==> src/rtl/serial_subtractor_pkg.sv <==
// Shared types for the bit-serial subtractor: FSM state encoding and default width.
package sub_pkg;
    localparam int DEFAULT_WIDTH = 4;

    typedef enum logic [1:0] {
        IDLE = 2'd0,
        BUSY = 2'd1,
        DONE = 2'd2
    } sub_state_t;
endpackage

==> src/rtl/serial_subtractor_if.sv <==
// Operation bus of the serial subtractor.
// Handshake: start is taken only in IDLE/DONE, and operands are sampled on that same edge; busy
// is high while bits are processed, done pulses for one cycle when diff/borrow update.
interface serial_subtractor_if
    import sub_pkg::*;
#(
    parameter int WIDTH = DEFAULT_WIDTH
);
    logic             start;
    logic [WIDTH-1:0] a;
    logic [WIDTH-1:0] b;
    logic             bin;
    logic             busy;
    logic             done;
    logic [WIDTH-1:0] diff;
    logic             borrow;

    modport master (
        output start, a, b, bin,
        input  busy, done, diff, borrow
    );

    modport slave (
        input  start, a, b, bin,
        output busy, done, diff, borrow
    );
endinterface

==> src/rtl/serial_subtractor_full_subtractor.sv <==
// One-bit full-subtractor cell: d = a - b - bin, with borrow-out bout.
module full_subtractor (
    input  logic a,
    input  logic b,
    input  logic bin,
    output logic d,
    output logic bout
);
    assign d    = a ^ b ^ bin;
    assign bout = (~a & b) | (~(a ^ b) & bin);
endmodule

==> src/rtl/serial_subtractor.sv <==
// Bit-serial subtractor: diff = a - b - bin over WIDTH cycles, LSB first, through one shared
// full-subtractor cell. The FSM state is exported on the state port for observation.
module serial_subtractor
    import sub_pkg::*;
#(
    parameter int WIDTH = DEFAULT_WIDTH
) (
    input  logic                clk,
    input  logic                rst,
    serial_subtractor_if.slave  bus,
    output sub_state_t          state
);
    localparam int              CW     = $clog2(WIDTH) + 1;
    localparam logic [1:0]      S_IDLE = IDLE;
    localparam logic [1:0]      S_BUSY = BUSY;
    localparam logic [1:0]      S_DONE = DONE;
    localparam logic [CW-1:0]   LAST   = CW'(WIDTH - 1);

    logic [1:0]       st;
    logic [CW-1:0]    cnt;
    logic [WIDTH-1:0] a_sr;
    logic [WIDTH-1:0] b_sr;
    logic [WIDTH-1:0] res_sr;
    logic             br;
    logic [WIDTH-1:0] diff_q;
    logic             borrow_q;
    logic             cell_d;
    logic             cell_bout;

    full_subtractor u_cell (
        .a    (a_sr[0]),
        .b    (b_sr[0]),
        .bin  (br),
        .d    (cell_d),
        .bout (cell_bout)
    );

    always_ff @(posedge clk) begin
        if (rst) begin
            st       <= S_IDLE;
            cnt      <= '0;
            a_sr     <= '0;
            b_sr     <= '0;
            res_sr   <= '0;
            br       <= 1'b0;
            diff_q   <= '0;
            borrow_q <= 1'b0;
        end else if (st == S_BUSY) begin
            // Operands shift right so the cell always sees the current bit at position 0.
            a_sr   <= a_sr >> 1;
            b_sr   <= b_sr >> 1;
            res_sr <= {cell_d, res_sr[WIDTH-1:1]};
            br     <= cell_bout;
            if (cnt == LAST) begin
                st       <= S_DONE;
                diff_q   <= {cell_d, res_sr[WIDTH-1:1]};
                borrow_q <= cell_bout;
            end else begin
                cnt <= cnt + 1'b1;
            end
        end else if (bus.start) begin
            // IDLE and DONE both accept a new operation, which gives back-to-back issue.
            a_sr <= bus.a;
            b_sr <= bus.b;
            br   <= bus.bin;
            cnt  <= '0;
            st   <= S_BUSY;
        end else begin
            st <= S_IDLE;
        end
    end

    assign bus.busy   = (st == S_BUSY);
    assign bus.done   = (st == S_DONE);
    assign bus.diff   = diff_q;
    assign bus.borrow = borrow_q;
    assign state      = sub_state_t'(st);
endmodule

==> src/flat_wrapper.sv <==
// flat-port wrapper written by rule: the top's interface ports become plain ports
module serial_subtractor_flat import sub_pkg::*;
#(
    parameter int WIDTH = DEFAULT_WIDTH
)
  (clk, rst, state, bus_start, bus_a, bus_b, bus_bin, bus_busy, bus_done, bus_diff, bus_borrow);
  serial_subtractor_if #(.WIDTH(WIDTH)) bus_i ();
  input  logic clk;
  input  logic rst;
  output sub_state_t state;
  input wire logic [$bits(bus_i.start)-1:0] bus_start;
  input wire logic [$bits(bus_i.a)-1:0] bus_a;
  input wire logic [$bits(bus_i.b)-1:0] bus_b;
  input wire logic [$bits(bus_i.bin)-1:0] bus_bin;
  output wire logic [$bits(bus_i.busy)-1:0] bus_busy;
  output wire logic [$bits(bus_i.done)-1:0] bus_done;
  output wire logic [$bits(bus_i.diff)-1:0] bus_diff;
  output wire logic [$bits(bus_i.borrow)-1:0] bus_borrow;
  assign bus_i.start = bus_start;
  assign bus_i.a = bus_a;
  assign bus_i.b = bus_b;
  assign bus_i.bin = bus_bin;
  assign bus_busy = bus_i.busy;
  assign bus_done = bus_i.done;
  assign bus_diff = bus_i.diff;
  assign bus_borrow = bus_i.borrow;
  serial_subtractor #(.WIDTH(WIDTH)) u_core (.clk(clk), .rst(rst), .bus(bus_i), .state(state));
endmodule
==> config.mk <==
export PLATFORM = asap7
export DESIGN_NAME = serial_subtractor_flat
export DESIGN_NICKNAME = d
export VERILOG_FILES = /design/src/rtl/serial_subtractor_pkg.sv /design/src/rtl/serial_subtractor_if.sv /design/src/rtl/serial_subtractor_full_subtractor.sv /design/src/rtl/serial_subtractor.sv /design/src/flat_wrapper.sv
export SDC_FILE = /design/constraint.sdc
export NUM_CORES = 1
export LEC_CHECK = 0
export BUFFER_PORTS_ARGS = -buffer_cell BUFx2_ASAP7_75t_R
export CORE_UTILIZATION = 42
export CORNER = BC
export DETAILED_ROUTE_END_ITERATION = 7
export GPL_ROUTABILITY_DRIVEN = 0
export PLACE_DENSITY = 0.61
export SLEW_MARGIN = 10
export SYNTH_ARGS = -nofsm -noshare
export SYNTH_HDL_FRONTEND = slang
export SYNTH_HIERARCHICAL = 1
export SYNTH_MINIMUM_KEEP_SIZE = 0
export SYNTH_SLANG_ARGS = --single-unit
==> constraint.sdc <==
# times in ps, capacitances in fF
create_clock -name clk -period 220 [get_ports clk]
set_input_delay 11 -clock clk [delete_from_list [all_inputs] [get_ports clk]]
set_output_delay 11 -clock clk [all_outputs]
set_load 0.5 [all_outputs]
==> reports/results.tsv, run 1 <==
metric	value	unit
status	finished clean	
Area growth syn-to-layout	18.6	%
H-tree levels	1	
fillers	196	
total I/O pin count	21	
clock latency on the worst-skew pair	36	ps
Port-buffer cells	20	
CTS Buf Count	3	
setup tns final	0	ps
Tot Pwr	283	uW
total grt overflow	0	
vias	957	
Clock Pin Slew Worst Setup and Hold Paths	31	ps
Synth top area share	44.8	%
Final Setup Violations	0	
NetSw	79.9	uW
GRT Util Overall	5.22	%
Avg Cell Area, Syn	0.139	sq um
fin nets	138	
switch share	28.2	%
FF+latch count, synth	22	
Max IR drop VDD	8.35	mV
row count	21	
clock net sink count	22	
final hold viol count	0	
largest net degree at the start of global routing	22	
Final period util	87.8	%
Die Footprint	61.4	sq um
P_leak	0.00907	uW
vias in the first global route	961	
crit path DAT	182	ps
FFs w/ async S/R, synth	0	%
Detailed Place HPWL	168	um
area occupied by multi-input gates	6.40	sq um
Slew @ Worst Pin	65.8	ps
Min Hold Slack	0.401	ps
DRC	0	
post-CTS sizing	0	
Initial Util	43.7	%
Fmax	5180	MHz
share of post-route cells with drive strength above 1	44.4	%
CTS tree	done	
Power per Cell Area	16700	mW/mm^2
Die X-Extent	7.84	um
critical path endpoint category	primary output	
Startpoint Class	register	
hold crit path type	input port to register	
flip-flop and latch area	6.42	sq um
combinational share of power	16.2	%
unique cell type count in the Yosys netlist	23	
Seq/Total Area, Yosys	44.8	%
RSZ-0062 raised after global routing	no	
Net Count, Synth	116	
Layout Cells excl Fill	166	
clock share of power	25.6	%
Pins Over Slew Limit	0	
sequential share of power	58.3	%
Yosys warning count	34	
skew final	2.87	ps
count leader, synth	DFFHQNx1	
vias per inst	5.77	
wire per inst	1.38	um
Final Cell Area	17.0	sq um
post-layout min period	193	ps
first-pass GRT wire length	402	um
Synth area leaders	DFFHQNx1 (45%), OA211x2 (15%), AOI211x1 (8.6%)	
total of max-cap violations	0	
relative slew slack	79.4	%
Yosys top cell by area	DFFHQNx1	
internal power	203	uW
CTS Root Cell	BUFx2	
Chip Height	7.84	um
CORE AREA	32.8	sq um
Post-DP Area	16.5	sq um
DR pass1 iterations	3	
M3 wire len	104	um
Syn Inst Count	103	
clk buf depth	2	
wire length on M4	17	um
M2 wire length	98	um
top cell types by occurrence after synthesis	DFFHQNx1 (22), OA211x2 (18), INVx1 (14), NAND2x1 (11), AOI211x1 (7)	
ys flop type	DFFHQNx1	
WL final	229	um
CP Class	register to primary output	
synthesized area	14.3	sq um
CP required	209	ps
Iter 0 DRT Violations	21	
number of diodes	0	
Antenna Nets Post-Route	0	
CP max FO	16	
placed insts	159	
-- power by group through the flow --
stage	clock, uW	combinational, uW	sequential (uW)
finish	72.5	45.8	165
CTS	73.0	46.2	165
global route	77.0	48.3	166
floorplan	0	37.7	170
detailed placement	0	44.9	171
global placement	0	44.8	171
-- through the flow --
stage / utilization, % / worst slack, ps
6_report: 51.8 / 26.9
4_1_cts: 51.8 / 27.0
2_1_floorplan: - / 55.8
3_3_place_gp: 50.3 / 42.0
5_1_grt: 51.8 / 19.4
3_5_place_dp: 50.3 / 41.3
-- routing by layer --
metal  track usage, %  vias up  part of all wire, %
M1                  -      390                    -
M4               2.29       12                  7.4
M6                  0        0                    0
M2               11.5      519                   43
M3               9.73       36                   45
M7                  0        -                    0
M5               2.23        0                  3.9
-- placed cells by master, fill, tap and decap left out, types with 2 or more instances in the layout --
| cell type | count |
|---|---|
| BUFx2 | 26 |
| INVx1 | 14 |
| AND3x1 | 3 |
| INVx2 | 2 |
| AO21x1 | 4 |
| INVx3 | 3 |
| OA211x2 | 18 |
| NOR2x1 | 4 |
| DFFHQNx1 | 22 |
| AOI211x1 | 7 |
| NAND2x1 | 11 |
-- flip-flops by register name, indices dropped and copies added, names as in the netlist --
name               count
u_core/bus.diff        4
u_core/res_sr          3
u_core/a_sr            4
u_core/br              1
u_core/state           2
u_core/b_sr            4
u_core/bus.borrow      1
u_core/cnt             3
-- path summary, 6_finish.rpt --
kind / cells past startpoint / slack [ps] / endpoint / from
max: 3 / 27 / bus_busy / u_core/state[1]
min: 4 / 0.4 / u_core/a_sr[1] / bus_a[1]
max reg2reg: 4 / 36 / u_core/cnt[0] / u_core/state[1]
min reg2reg: 1 / 38 / u_core/b_sr[1] / u_core/b_sr[2]
-- timing repair --
item	in CTS	in global routing
hold buffers	3	0
setup buffers	0	0
hold endpoints to repair	10	0
-- final cells by class --
cell class                 count  area share, %
tap                           42           7.21
inverter                      19           5.75
clock inverter                 1          0.429
sequential                    22           37.8
clock buffer                   3           1.29
multi-input combinational     56           37.7
timing repair buffer          23           9.87
-- kinds of logic (layout without fill, tap and decap cells) --
logic type	Yosys count	in the layout	synth area share (%)
AOI/OAI and AO/OA	32	32	28.4
buffers and inverters	25	46	10.5
and+or+nand+nor	23	23	14.9
DFF	22	22	44.8
adders and majority gates	1	1	1.43
-- worst max-delay path: stages (launching register included) --
cell      delay, ps
DFFHQNx1         60
NAND2x2          36
INVx2            25
BUFx2            21
Power figures use the tool's default switching activity.
==> run 2: changes to the inputs <==
Clock period 220 ps to 240 ps, I/O delays scaled along.
==> reports/results.tsv, run 2 (synthesis gave the netlist of run 1 again) <==
metric	value	unit
post-CTS sizing	0	
Port-buffer cells	20	
CP required	228	ps
total of max-cap violations	0	
share of post-route cells with drive strength above 1	44.4	%
post-layout min period	195	ps
Power per Cell Area	15300	mW/mm^2
Final Setup Violations	0	
DRC	0	
skew final	3.03	ps
Max IR drop VDD	7.49	mV
CTS Root Cell	BUFx2	
Startpoint Class	register	
CP Cell Sequence	NAND2x2 -> INVx2 -> BUFx2	
total grt overflow	0	
clock net sink count	22	
first-pass GRT wire length	398	um
fin nets	138	
Antenna Nets Post-Route	0	
final hold viol count	0	
CTS Buf Count	3	
Final period util	81.3	%
commonest non-fill, non-tap cell in the layout	BUFx2	
CTS tree	done	
CP max FO	16	
row count	21	
clk buf depth	2	
status	finished clean	
Post-CTS Hold Buffers	3	
most frequent cells in the layout	BUFx2 (26), DFFHQNx1 (22), OA211x2 (18), INVx1 (14), NAND2x1 (11)	
number of diodes	0	
vias in the first global route	952	
vias	927	
hold crit path type	input port to register	
largest net degree at the start of global routing	22	
CORE AREA	32.8	sq um
Die X-Extent	7.84	um
wire per inst	1.37	um
Iter 0 DRT Violations	44	
WL final	228	um
Pins Over Slew Limit	0	
wire length on M4	17	um
Detailed Place HPWL	168	um
Fmax	5130	MHz
GRT Util Overall	5.12	%
Crit path largest cell delay	60	ps
Slew @ Worst Pin	66.8	ps
total I/O pin count	21	
H-tree levels	1	
DR pass1 iterations	2	
crit path DAT	183	ps
Die Footprint	61.4	sq um
M3 wire len	108	um
slowest CP cell	DFFHQNx1	
Setup Fix Bufs, Post-CTS	0	
critical path endpoint category	primary output	
vias per inst	5.58	
Min Hold Slack	1.52	ps
setup tns final	0	ps
Area growth syn-to-layout	18.6	%
clock latency on the worst-skew pair	36	ps
relative slew slack	79.1	%
RSZ-0062 raised after global routing	no	
Initial Util	43.7	%
Chip Height	7.84	um
Clock Pin Slew Worst Setup and Hold Paths	30	ps
P_leak	0.00907	uW
M2 wire length	94	um
CP Class	register to primary output	
## run 2: routing by layer
metal  vias up  track usage (%)  part of all wire, %
M3          36             9.79                   47
M4          10             2.29                  7.5
M2         491             11.1                   41
M1         390                -                    -
M7           -                0                    0
M6           0                0                    0
M5           0             2.02                  3.1
## run 2: final cells by class
type                       instances  area (sq um)
sequential                        22          6.42
clock inverter                     1        0.0729
multi-input combinational         56          6.40
tap                               42          1.22
inverter                          19         0.977
clock buffer                       3         0.219
fill                             188          15.8
timing repair buffer              23          1.68
## run 2: per-stage QoR
stage          area, sq um  power (uW)  utilization (%)  cells  setup WS (ps)
6_report              17.0         260             51.8    166           44.9
5_1_grt               17.0         267             51.8    166           37.4
4_1_cts               17.0         261             51.8    166           45.8
3_5_place_dp          16.5         198             50.3    159           61.3
3_3_place_gp          16.5         198             50.3    159           62.0
2_1_floorplan         14.3         191                -    103           75.8
## run 2: path summary, 6_finish.rpt
| check | from | to | slack [ps] | cells after the start |
|---|---|---|---|---|
| max | u_core/state[1] | bus_busy | 45 | 3 |
| min | bus_a[0] | u_core/a_sr[0] | 2 | 4 |
| max reg2reg | u_core/state[1] | u_core/cnt[0] | 53 | 4 |
| min reg2reg | u_core/b_sr[2] | u_core/b_sr[1] | 38 | 1 |
## run 2: critical path: cells and delay by family, from the launching register on
kind | cells | cell delay (ps)
buffers and inverters | 2 | 46
flip-flops | 1 | 60
AND/OR/NAND/NOR | 1 | 37
## run 2: where the power goes
part	switching, uW	internal (uW)
combinational	21.5	20.6
clock	47.0	19.6
sequential	4.95	146
total	73.4	187
